[config.mk]
export PLATFORM = asap7
export DESIGN_NAME = router_output_arbiter
export DESIGN_NICKNAME = d
export VERILOG_FILES = /design/src/rtl/router_output_arbiter.sv
export SDC_FILE = /design/constraint.sdc
export NUM_CORES = 1
export LEC_CHECK = 0
export ABC_AREA = 0
export BUFFER_PORTS_ARGS = -buffer_cell BUFx2_ASAP7_75t_R
export CELL_PAD_IN_SITES_DETAIL_PLACEMENT = 2
export CELL_PAD_IN_SITES_GLOBAL_PLACEMENT = 2
export CORE_UTILIZATION = 19
export CORNER = TC
export DETAILED_ROUTE_END_ITERATION = 6
export PLACE_DENSITY_LB_ADDON = 0.1
export SLEW_MARGIN = 25
export SYNTH_ARGS = -nofsm -noshare
export SYNTH_HDL_FRONTEND = slang
export SYNTH_SLANG_ARGS = --single-unit
[constraint.sdc]
# times in ps, capacitances in fF
create_clock -name clk -period 290 [get_ports clk]
set_clock_uncertainty 5 [all_clocks]
set_input_delay 58 -clock clk [delete_from_list [all_inputs] [get_ports clk]]
set_output_delay 58 -clock clk [all_outputs]
set_load 1 [all_outputs]
[src/rtl/router_output_arbiter.sv]
// router_output_arbiter: round-robin, packet-locked output channel arbiter.
// Optional stall timeout is built when ROUTER_ARB_TIMEOUT_EN is defined.
module router_output_arbiter #(
    parameter int NUM_REQ        = 4,
    parameter int FLIT_WIDTH     = 64,
    parameter int TIMEOUT_CYCLES = 16
) (
    input  logic                          clk,
    input  logic                          rst,
    input  logic [NUM_REQ-1:0]            in_valid,
    input  logic [NUM_REQ*FLIT_WIDTH-1:0] in_flit,
    input  logic [NUM_REQ-1:0]            in_tail,
    output logic [NUM_REQ-1:0]            in_ready,
    output logic                          out_valid,
    output logic [FLIT_WIDTH-1:0]         out_flit,
    output logic                          out_tail,
    input  logic                          out_ready,
    output logic [$clog2(NUM_REQ)-1:0]    grant_id,
    output logic                          busy,
    output logic                          timeout
);
    localparam int IDW = $clog2(NUM_REQ);

    typedef enum logic {
        IDLE   = 1'b0,
        LOCKED = 1'b1
    } state_t;

    state_t         state_q, state_d;
    logic [IDW-1:0] grant_q, grant_d;
    logic [IDW-1:0] rr_q, rr_d;
    logic [IDW-1:0] pick;
    logic [IDW-1:0] grant_nxt;
    logic           found;
    logic           any_req;
    logic           xfer;
    logic           stall_hit;

    function automatic logic [IDW-1:0] wrap_add(input logic [IDW-1:0] base,
                                                input int off);
        int s;
        s = int'(base) + off;
        if (s >= NUM_REQ) s = s - NUM_REQ;
        return IDW'(s);
    endfunction

    assign any_req   = |in_valid;
    assign grant_nxt = wrap_add(grant_q, 1);
    assign busy      = (state_q == LOCKED);
    assign grant_id  = grant_q;

    // First requester at or above the rotation pointer, wrapping around
    always_comb begin
        pick  = rr_q;
        found = 1'b0;
        for (int k = 0; k < NUM_REQ; k++) begin
            if (!found && in_valid[wrap_add(rr_q, k)]) begin
                pick  = wrap_add(rr_q, k);
                found = 1'b1;
            end
        end
    end

    // Flit and handshake mux toward the owning requester
    always_comb begin
        in_ready           = '0;
        in_ready[grant_q]  = busy & out_ready;
        out_valid          = busy & in_valid[grant_q];
        out_tail           = busy & in_tail[grant_q];
        out_flit           = in_flit[int'(grant_q)*FLIT_WIDTH +: FLIT_WIDTH];
    end

    assign xfer = out_valid & out_ready;

    // Next-state: lock on arbitration, release on tail or forced release
    always_comb begin
        state_d = state_q;
        grant_d = grant_q;
        rr_d    = rr_q;
        unique case (state_q)
            IDLE: begin
                if (any_req) begin
                    grant_d = pick;
                    state_d = LOCKED;
                end
            end
            LOCKED: begin
                if (stall_hit || (xfer && out_tail)) begin
                    state_d = IDLE;
                    rr_d    = grant_nxt;
                end
            end
            default: state_d = IDLE;
        endcase
    end

    // Grant and rotation state registers
    always_ff @(posedge clk) begin
        if (rst) begin
            state_q <= IDLE;
            grant_q <= '0;
            rr_q    <= '0;
        end else begin
            state_q <= state_d;
            grant_q <= grant_d;
            rr_q    <= rr_d;
        end
    end

`ifdef ROUTER_ARB_TIMEOUT_EN
    localparam int SW = $clog2(TIMEOUT_CYCLES + 1);

    logic [SW-1:0] stall_q, stall_d;
    logic          timeout_q, timeout_d;

    assign stall_hit = busy && (stall_q == SW'(TIMEOUT_CYCLES));
    assign timeout   = timeout_q;

    // Count owner-starved cycles; downstream back-pressure is not a stall
    always_comb begin
        stall_d   = stall_q;
        timeout_d = stall_hit;
        if (!busy || xfer || stall_hit) begin
            stall_d = '0;
        end else if (!in_valid[grant_q]) begin
            stall_d = stall_q + 1'b1;
        end
    end

    // Stall counter and release pulse registers
    always_ff @(posedge clk) begin
        if (rst) begin
            stall_q   <= '0;
            timeout_q <= 1'b0;
        end else begin
            stall_q   <= stall_d;
            timeout_q <= timeout_d;
        end
    end
`else
    logic unused_timeout_cfg;

    assign unused_timeout_cfg = (TIMEOUT_CYCLES > 0);
    assign stall_hit          = 1'b0;
    assign timeout            = 1'b0;
`endif

endmodule
After elaboration in Yosys (flattened, before gate mapping):

Cells that the tools add are included.

* bits in registers: 5
* RAM bits: 0
* memories: 0
* memory bits (read-only): 0
* logic and storage cells: 70
* input port bits: 267
* latch bits: 0

* bitwise logic cells: 6
* equality and inequality tests: 0
* multiplexer cells: 29
* multipliers: 0
* shift-type cells: 1
* divide/modulo/power cells: 0
* add/sub/neg operators: 9
* reduce and logical (&&, ||, !) cells: 11
* order comparisons: 11

Operators by type and width (number)
* indexed part select 256 x 9 -> 64 bit: 1
* 2-to-1 mux 2 bit: 9
* < comparator 2 x 3 -> 1 bit, second input constant: 5
* binary-select mux 1 bit (select 2 bit): 6
* >= comparator 3 bit, second input constant: 4
* 2-to-1 mux 1 bit: 12
* subtractor 2 x 1 -> 2 bit, second input constant: 5
* adder 2 x 1 -> 3 bit, second input constant: 2
* adder 2 x 2 -> 3 bit, second input constant: 2
* logical AND 1 bit: 5
* AND 1 bit: 4
* AND 4 bit: 1
* AND reduction 2 bit: 2
* OR reduction 4 bit: 1
* >= comparator 2 x 3 -> 1 bit, second input constant: 1
* zero test 1 bit: 3
* demux 1 bit (select 2 bit): 1
* >= comparator 2 x 1 -> 1 bit, second input constant: 1
* case mux 1 bit (2 select lines): 1
* inverter 1 bit: 1

Logic depth before layout (Yosys ltp):

Gate-level depths: netlist of the first run.

* depth after elaboration: 14
* depth in mapped cells: 7

Worst setup path after synthesis of the first run:

OpenSTA, ideal clock, no wires.

* path type: reg2out
* from: reg grant_q[0], in the netlist grant_id[0]
* to: out out_flit[50]
* arrival: 220.2 ps
* cell stages (with the launch flop): 8
* path buffers: 4
* setup slack: 6.8 ps
* cells stage by stage: DFFHQNx1 > BUFx6f > BUFx12f > BUFx2 > BUFx2 > AND2x2 > AO21x1 > OA21x2

* longest elaborated chain between the ends: 1

RTL lines
* start: declaration: RTL line 30 `logic [IDW-1:0] grant_q, grant_d;`
* start signal: assignment: RTL line 105 `grant_q <= grant_d;`
* indexed part select 256 x 9 -> 64 bit: RTL line 70 `out_flit = in_flit[int'(grant_q)*FLIT_WIDTH +: FLIT_WIDTH];`
* end: declaration: RTL line 15 `output logic [FLIT_WIDTH-1:0] out_flit,`

Every way passes these cells.

Worst setup path in the final report of the first run:

* from: reg grant_q[0], in the netlist grant_id[0]
* to: out out_flit[28]

Same word-level chain as after synthesis.

==> results of run 1 <==
metrics by stage:
step | area, sq um | TNS, ps | std cells | hold slack, ps
5_1_grt | 74.3 | -4161 | 924 | 24.2
4_1_cts | 74.3 | -3542 | 924 | 23.2
6_report | 74.3 | -3609 | 924 | 22.7
3_3_place_gp | 71.8 | -338 | 916 | 68.0
2_1_floorplan | 45.2 | 0 | 494 | 47.7
3_5_place_dp | 71.8 | -471 | 916 | 67.7
repair_timing:
| action | 4_1_cts | 5_1_grt |
|---|---|---|
| gates resized for setup | 48 | 3 |
| endpoints found under the setup margin | 69 | 72 |
| cloned | 4 | 0 |
| setup buffers | 0 | 0 |
cell families (layout without fill, tap and decap cells):
kind of cell	after synthesis	after routing	synth area share (%)
buffers and inverters	58	376	9.45
AO/OA/AOI/OAI	212	212	44.6
other	1	1	0.0968
XOR/XNOR	1	1	0.355
AND/OR/NAND/NOR	217	217	42.3
flip-flops	5	5	3.23
worst max path at each step:
stage,to,slack (ps)
global placement,out_flit[28],-10
finish,out_flit[28],-61
CTS,out_flit[14],-56
global route,out_flit[28],-69
detailed placement,out_flit[28],-13
floorplan,out_flit[50],7
placed cells by master, fill, tap and decap left out, types with 2 or more instances in the layout:
cell type    n
NOR2x1       4
AND2x2     130
OR4x1        3
BUFx2      318
AO22x1       3
BUFx6f       8
AO21x2       2
BUFx4        4
OR3x1        3
INVx1        9
DFFHQNx1     3
BUFx10       2
AND3x1       6
OR2x2       66
AOI211x1     2
OA21x2      65
BUFx12f      8
AO21x1     131
NAND2x1      4
BUFx3       24
OA211x2      4
cell usage after synthesis, types with 2 or more instances:
library cell and count:
NOR2x1 4, DFFHQNx1 5, OR3x1 3, OR4x1 3
AOI211x1 2, OR2x2 66, INVx1 10, OA21x2 65
AND3x1 6, AND2x2 130, AO22x1 3, BUFx2 44
AO21x1 132, OA211x2 4, BUFx6f 2, NAND2x1 4
layout make-up:
cell class,instances,share of cell area (%)
sequential,5,2.02
inverter,11,0.824
multi-input combinational,430,53.0
tie,1,0.0588
timing repair buffer,361,39.1
tap,112,4.39
clock buffer,4,0.510
registers in the layout (all words and copies together), names as in the netlist:
signal	count
rr_q	2
grant_id	2
busy	1
power breakdown:
| group | internal, mW | switching (mW) | leakage, nW |
|---|---|---|---|
| Combinational | 0.272 | 0.157 | 70.5 |
| Clock | 0.0217 | 0.00917 | 0.426 |
| Sequential | 0.0237 | 0.00246 | 1.28 |
routing by layer:
| metal | GRT usage, % | vias up |
|---|---|---|
| M7 | 0 | - |
| M6 | 0 | 2 |
| M5 | 6.50 | 2 |
| M4 | 5.25 | 222 |
| M3 | 15.7 | 411 |
| M2 | 16.0 | 2708 |
| M1 | - | 2300 |
worst max-delay path: stages (launching register included):
cell      delay [ps]
DFFHQNx3          79
BUFx10            37
AND2x2            33
AO21x1            21
OR2x2             22
OA21x2            17
BUFx2             20
==> results.md, run 1 <==
* Synth async-reset ratio at 0%
* Worst reg2reg setup slack at 10 ps
* Worst r2r path cells at 6
* DR WL/cell at 2.47 um
* Pin count of the biggest net entering global routing at 47
* Hold crit path type: in -> reg
* Antenna viol nets, final at 0
* Final setup vio count at 68
* Die Wd at 17.4 um
* Setup crit end kind: output port
* Crit path required time at 227 ps
* H-tree lvl count at 1
* FF+latch area at 1.50 sq um
* Global-route wire length before repair at 3360 um
* Syn-to-layout area delta at 64.5%
* Yosys cell types at 27
* Max VDD drop at 1.43 mV
* Syn Std Cell Area at 45.2 sq um
* Syn nets at 761
* Initial Util at 19.4%
* PortBufs at 339
* CP startpoint: grant_id[0]
* Warning count from the yosys run at 1
* Transition time of the tightest slew-check pin at 75.5 ps
* Final setup margin at -60.8 ps
* RSZ-0062 raised after global routing: yes
* Status: complete, but fails checks
* Leakage at 72.2 nW
* Tcrit/Tclk final at 121%
* Max Clk Rate at 2850 MHz
* Slew Limit Fails at 0
* Final Core Density at 31.9%
* Final hold vios at 0
* Fill count at 1627
* Clk sink count at 5
* Hold Path Sink: grant_id[1]
* Pre-antenna DRT Iters at 4
* Hold bufs inserted after CTS at 0
* Row count at 56
* R2r endpoint: rr_q[0]
* Total power at 0.486 mW
* Post-route DRC at 0
* Total track usage at 8.74%
* Seq/Total Area, Yosys at 3.23%
* Share of post-route cells with drive strength above 1 at 78.6%
* Grt ovf at 0
* Post-Route WL at 2280 um
* Total CTS buffers at 3
* Crit Path Category: reg -> out
* Yosys reg bits at 5
* Cells after Synth at 494
* Vias in the first global route at 6349
* Ant diodes at 0
* Crit path arrival time at 288 ps
* Core area at 233 sq um
* WL M4 at 306 um
* Max Cap Violations at 0
* CTS Buffer Depth at 2
* Hpwl dp at 1900 um
* CTS tree: built
* Min cycle time layout at 351 ps
* Chip Height at 17.4 um
* Critical Path Start Type: flop
* Vias/cell at 6.11
* Failing checks: negative setup slack
* M2 WL at 760 um
* PD cells at 6530 nW/um^2
* Via count at 5645
* DR iter-0 viols at 31
* Worst rel slew slack at 76.4%
* Reg2reg start: grant_id[0]
* Area of the multi-input gates at 39.4 sq um
* Synth area leaders: AO21x1 (26%), AND2x2 (25%), OA21x2 (15%), OR2x2 (13%), BUFx2 (7.1%)
* CTS clk-pin slew, worst paths at 12 ps
* CTS Root Cell: BUFx4
* Skew-Pair Late Insertion Delay at 45 ps
* Num ports at 341
* Hold-critical path depth at 2
* Post-synth top area cell: AO21x1
* Post-synth top area share at 25.5%
* Max FO, Critical Path at 44
* GP Congestion at 0.568
* Die area at 304 sq um
* DR WL M3 at 899 um
* Synth Flop Type: DFFHQNx1
* Avg Inst Size Synth at 0.0915 sq um
* Setup slack at placement at -12.6 ps
* Hold_sp: rst
* Nets at 1080
Power figures use the tool's default switching activity.
==> inputs of run 2 (changes only) <==
- BUFFER_PORTS_ARGS: -buffer_cell BUFx2_ASAP7_75t_R -> -buffer_cell BUFx4_ASAP7_75t_R
- CTS_CLUSTER_SIZE: not set -> 30
==> run 2 against run 1 <==
  * The run still ends with negative setup slack unresolved
  * Critical endpoint is now out_flit[4]
  * Flip-flop and latch count did not move
  * Largest cell class unchanged
  * Combinational power grew 13%
  * Critical path type unchanged
  * Via count up 2.0%
  * Cell count is 0.32% lower
==> results.md, run 2 (synthesized netlist as in run 1, its figures left out) <==
* Hold crit path type: in -> reg
* Crit path required time at 227 ps
* Worst rel slew slack at 70.5%
* Cell Count Post-Placement at 915
* Dpl cell area at 81.6 sq um
* CTS Root Cell: BUFx4
* Die Wd at 17.4 um
* Ant diodes at 0
* Min cycle time layout at 355 ps
* Post-Layout Inst Area at 83.7 sq um
* Core area at 233 sq um
* Total track usage at 8.88%
* DR WL/cell at 2.51 um
* Total CTS buffers at 3
* Area of the multi-input gates at 39.6 sq um
* Setup crit end kind: output port
* Transition time of the tightest slew-check pin at 94.4 ps
* Chip Height at 17.4 um
* Status: complete, but fails checks
* Slew Limit Fails at 0
* Via count at 5758
* Num ports at 341
* Grt ovf at 0
* Vias/cell at 6.25
* CTS clk-pin slew, worst paths at 11 ps
* Max Clk Rate at 2810 MHz
* Hpwl dp at 1970 um
* PD cells at 6460 nW/um^2
* Final Core Density at 36.0%
* Finished Layout Cells at 921
* DR iter-0 viols at 63
* Failing checks: negative setup slack
* Pin count of the biggest net entering global routing at 54
* Delay-heaviest family, CP: buffers and inverters
* Initial Util at 19.4%
* Most frequent cells in the layout: BUFx4 (342), AO21x1 (131), AND2x2 (127), OR2x2 (66), OA21x2 (65)
* Nets at 1077
* FF+latch area at 1.50 sq um
* Max FO, Critical Path at 21
* Max Cap Violations at 0
* Vias in the first global route at 6260
* Leakage at 88.0 nW
* Antenna viol nets, final at 0
* WP buf/inv at 4
* RSZ-0062 raised after global routing: yes
* Max VDD drop at 1.73 mV
* Slowest-stage cell, CP: DFFHQNx3
* Syn-to-layout area delta at 85.2%
* Post-Route WL at 2320 um
* Crit Path Category: reg -> out
* Final setup vio count at 69
* Post-route DRC at 0
* Critical Path Start Type: flop
* Share of post-route cells with drive strength above 1 at 78.5%
* Final setup margin at -65.5 ps
* Fill count at 1552
* Clk sink count at 5
* Row count at 56
* Ordered cell list for the critical path: BUFx6f > CKINVDCx8 > BUFx12f > AO21x1 > OR2x2 > OA21x2 > BUFx4
* PortBufs at 339
* Post-CTS setup buffer count at 0
* Commonest non-fill, non-tap cell in the layout: BUFx4
* CTS Buffer Depth at 2
* Pre-antenna DRT Iters at 4
* Crit path arrival time at 292 ps
* Tcrit/Tclk final at 123%
* CTS tree: built
* Skew-Pair Late Insertion Delay at 45 ps
* CP peak stage delay at 79 ps
* GP Congestion at 0.581
* H-tree lvl count at 1
* Global-route wire length before repair at 3390 um
* Die area at 304 sq um
* Final hold vios at 0
==> run 2: cell count changes in the layout (fill, tap and decap cells not counted), moves of 3 or more <==
cell    change
AND2x4      +3
BUFx3      -20
BUFx4     +338
BUFx6f      -3
AND2x2      -3
BUFx2     -317
==> run 2: stage by stage <==
stage / setup TNS (ps) / hold WS, ps / setup slack (ps) / total power, mW
detailed placement: -993 / 71.2 / -19.9 / 0.501
global route: -4657 / 27.9 / -73.5 / 0.566
global placement: -833 / 71.0 / -17.7 / 0.496
CTS: -4099 / 27.4 / -63.8 / 0.547
finish: -4108 / 27.8 / -65.5 / 0.541
floorplan: 0 / 47.7 / 6.78 / 0.293
==> run 2: path summary, 6_finish.rpt <==
check | from | slack, ps | to | depth (start not counted)
max | grant_id[0] | -65 | out_flit[4] | 7
min | rst | 28 | grant_id[0] | 2
max reg2reg | grant_id[0] | 4 | rr_q[1] | 7
min reg2reg | busy | 77 | busy | 2
==> run 2: area by class of cell <==
cell class	count	share of cell area, %
Tap cell	112	3.90
Sequential cell	5	1.79
Multi-Input combinational cell	430	47.3
Clock buffer	4	0.453
Tie cell	1	0.0523
Timing Repair Buffer	358	45.5
Inverter	11	0.941
==> run 2: layer usage <==
| metal | part of all wire (%) | track usage [%] | wire length [um] |
|---|---|---|---|
| M7 | 0 | 0 | 0 |
| M6 | 0 | 0 | 0 |
| M5 | 14 | 6.73 | 324 |
| M4 | 13 | 5.39 | 309 |
| M3 | 41 | 16.2 | 943 |
| M2 | 32 | 15.8 | 739 |
==> run 2: what timing repair did <==
item | in CTS | in global routing
hold endpoints to repair | 0 | 0
cloned | 2 | 0
hold buffers | 0 | 0
setup endpoints to repair | 69 | 71
resized for setup | 22 | 3
==> run 2: power breakdown <==
part	internal [mW]	switching (mW)	total [mW]	leakage [nW]
Sequential	0.0237	0.00248	0.0262	1.28
Combinational	0.328	0.155	0.484	86.3
Clock	0.0217	0.00901	0.0307	0.426
==> inputs of run 3 (changes only) <==
==> constraint.sdc (replaced) <==
# times in ps, capacitances in fF
create_clock -name clk -period 290 [get_ports clk]
set_clock_uncertainty 5 [all_clocks]
set_input_delay 14.5 -clock clk [delete_from_list [all_inputs] [get_ports clk]]
set_output_delay 14.5 -clock clk [all_outputs]
set_load 1 [all_outputs]
==> run 3 against run 2 <==
  * The flow still finishes with violations (negative setup slack)
  * First-iteration DRC count shrank 33%
  * Via count increased by 1.2%
  * Critical path depth stayed put
  * Cell count increased by 0.87%
  * Sequential power about the same
  * Flip-flop and latch count is the same
  * Hold slack got worse by 15 ps
  * Maximum frequency increased by 14%
  * Cell area rose by 2.4%
  * Total power rose by 4.5%
  * Combinational power rose by 5.0%
  * Clock power is essentially flat
  * Critical endpoint is now out_flit[14]
  * Largest power group unchanged
==> results.md, run 3 (synthesized netlist as in run 1, its figures left out) <==
* Ordered cell list for the critical path: BUFx6f > BUFx12f > AND2x2 > AO21x1 > OR2x2 > OA21x2 > BUFx4
* Vias/cell at 6.27
* PD cells at 6590 nW/um^2
* Hpwl dp at 1940 um
* Total CTS buffers at 3
* Min cycle time layout at 311 ps
* Most frequent cells in the layout: BUFx4 (330), AO21x1 (131), AND2x2 (119), OR2x2 (66), OA21x2 (65)
* Final hold slack at 13.0 ps
* Leakage at 91.8 nW
* Worst reg2reg setup slack at 2 ps
* Syn-to-layout area delta at 89.6%
* Die Wd at 17.4 um
* Pre-antenna DRT Iters at 3
* Setup_tns at -905 ps
* Via count at 5828
* DR WL/cell at 2.62 um
* CTS tree: built
* Num ports at 341
* CTS Buffer Depth at 2
* Commonest non-fill, non-tap cell in the layout: BUFx4
* Vias in the first global route at 6401
* CP peak stage delay at 75 ps
* RSZ-0062 raised after global routing: yes
* Ant diodes at 0
* Max Cap Violations at 0
* Max VDD drop at 1.42 mV
* Initial Util at 19.4%
* Setup slack at placement at 13.6 ps
* Failing checks: negative setup slack
* GP Congestion at 0.586
* Finished Layout Cells at 929
* Post-Layout Inst Area at 85.7 sq um
* Setup crit end kind: output port
* Global-route wire length before repair at 3530 um
* Max Clk Rate at 3220 MHz
* Share of post-route cells with drive strength above 1 at 78.7%
* CTS Root Cell: BUFx4
* Core area at 233 sq um
* Post-Route WL at 2430 um
* Pin count of the biggest net entering global routing at 72
* Max FO, Critical Path at 14
* Slowest-stage cell, CP: DFFHQNx3
* Slew Limit Fails at 0
* Chip Height at 17.4 um
* H-tree lvl count at 1
* Hold crit path type: in -> reg
* Dpl cell area at 81.3 sq um
* Grt ovf at 0
* Clk sink count at 5
* Die area at 304 sq um
* Final setup margin at -21.0 ps
* Cell Count Post-Placement at 913
* Crit path arrival time at 291 ps
* Post-route DRC at 0
* Tcrit/Tclk final at 107%
* CTS clk-pin slew, worst paths at 11 ps
* Final hold vios at 0
* DR iter-0 viols at 42
* Worst rel slew slack at 65.2%
* Final setup vio count at 66
* Crit Path Category: reg -> out
* Skew-Pair Late Insertion Delay at 45 ps
* Transition time of the tightest slew-check pin at 111 ps
* Total track usage at 9.29%
* Status: complete, but fails checks
* Critical Path Start Type: flop
* Crit path required time at 271 ps
* Nets at 1085
* PortBufs at 339
* Row count at 56
* Antenna viol nets, final at 0
## run 3: timing repair
item | CTS | global route
setup endpoints to repair | 64 | 67
setup buffers | 3 | 0
pin swaps | 0 | 6
gates resized for setup | 44 | 28
cloned | 5 | 1
hold buffers | 3 | 0
hold endpoints to repair | 3 | 0
## run 3: where the power goes
group / total (mW) / switching (mW) / internal (mW)
clock: 0.0308 / 0.00906 / 0.0217
sequential: 0.0259 / 0.00215 / 0.0237
combinational: 0.508 / 0.165 / 0.344
## run 3: routing by layer
| metal | part of all wire [%] | vias to the layer above | wire length [um] | GRT usage (%) |
|---|---|---|---|---|
| M4 | 13 | 232 | 316 | 5.69 |
| M1 | - | 2310 | - | - |
| M6 | 0 | 2 | 0 | 0 |
| M7 | 0.082 | - | 2 | 0 |
| M2 | 32 | 2865 | 776 | 16.5 |
| M5 | 13 | 2 | 324 | 7.02 |
| M3 | 42 | 417 | 1010 | 17.0 |
## run 3: layout make-up
cell class,count,area (sq um)
flip-flops and latches,5,1.50
repair buffers,366,39.8
fillers,1555,147
multi-input cells,430,40.1
tie cells,1,0.0437
well taps,112,3.27
clock buffers,4,0.379
inverters,11,0.612
## run 3: through the flow
stage	util [%]	total power, mW
2_1_floorplan	-	0.293
3_3_place_gp	34.9	0.493
3_5_place_dp	34.9	0.499
4_1_cts	36.3	0.560
5_1_grt	36.8	0.590
6_report	36.8	0.565
## run 3: final timing paths
kind              depth (start not counted)            to        start
setup / recovery                          7  out_flit[14]  grant_id[0]
setup reg to reg                          7       rr_q[0]  grant_id[0]
hold reg to reg                           2          busy         busy
hold / removal                            4          busy          rst
## run 3: critical path: cells and delay by family (launching register included)
| family | cells | cell delay [ps] |
|---|---|---|
| AOI/OAI and AO/OA | 2 | 39 |
| buffers and inverters | 3 | 78 |
| DFF | 1 | 75 |
| and+or+nand+nor | 2 | 47 |
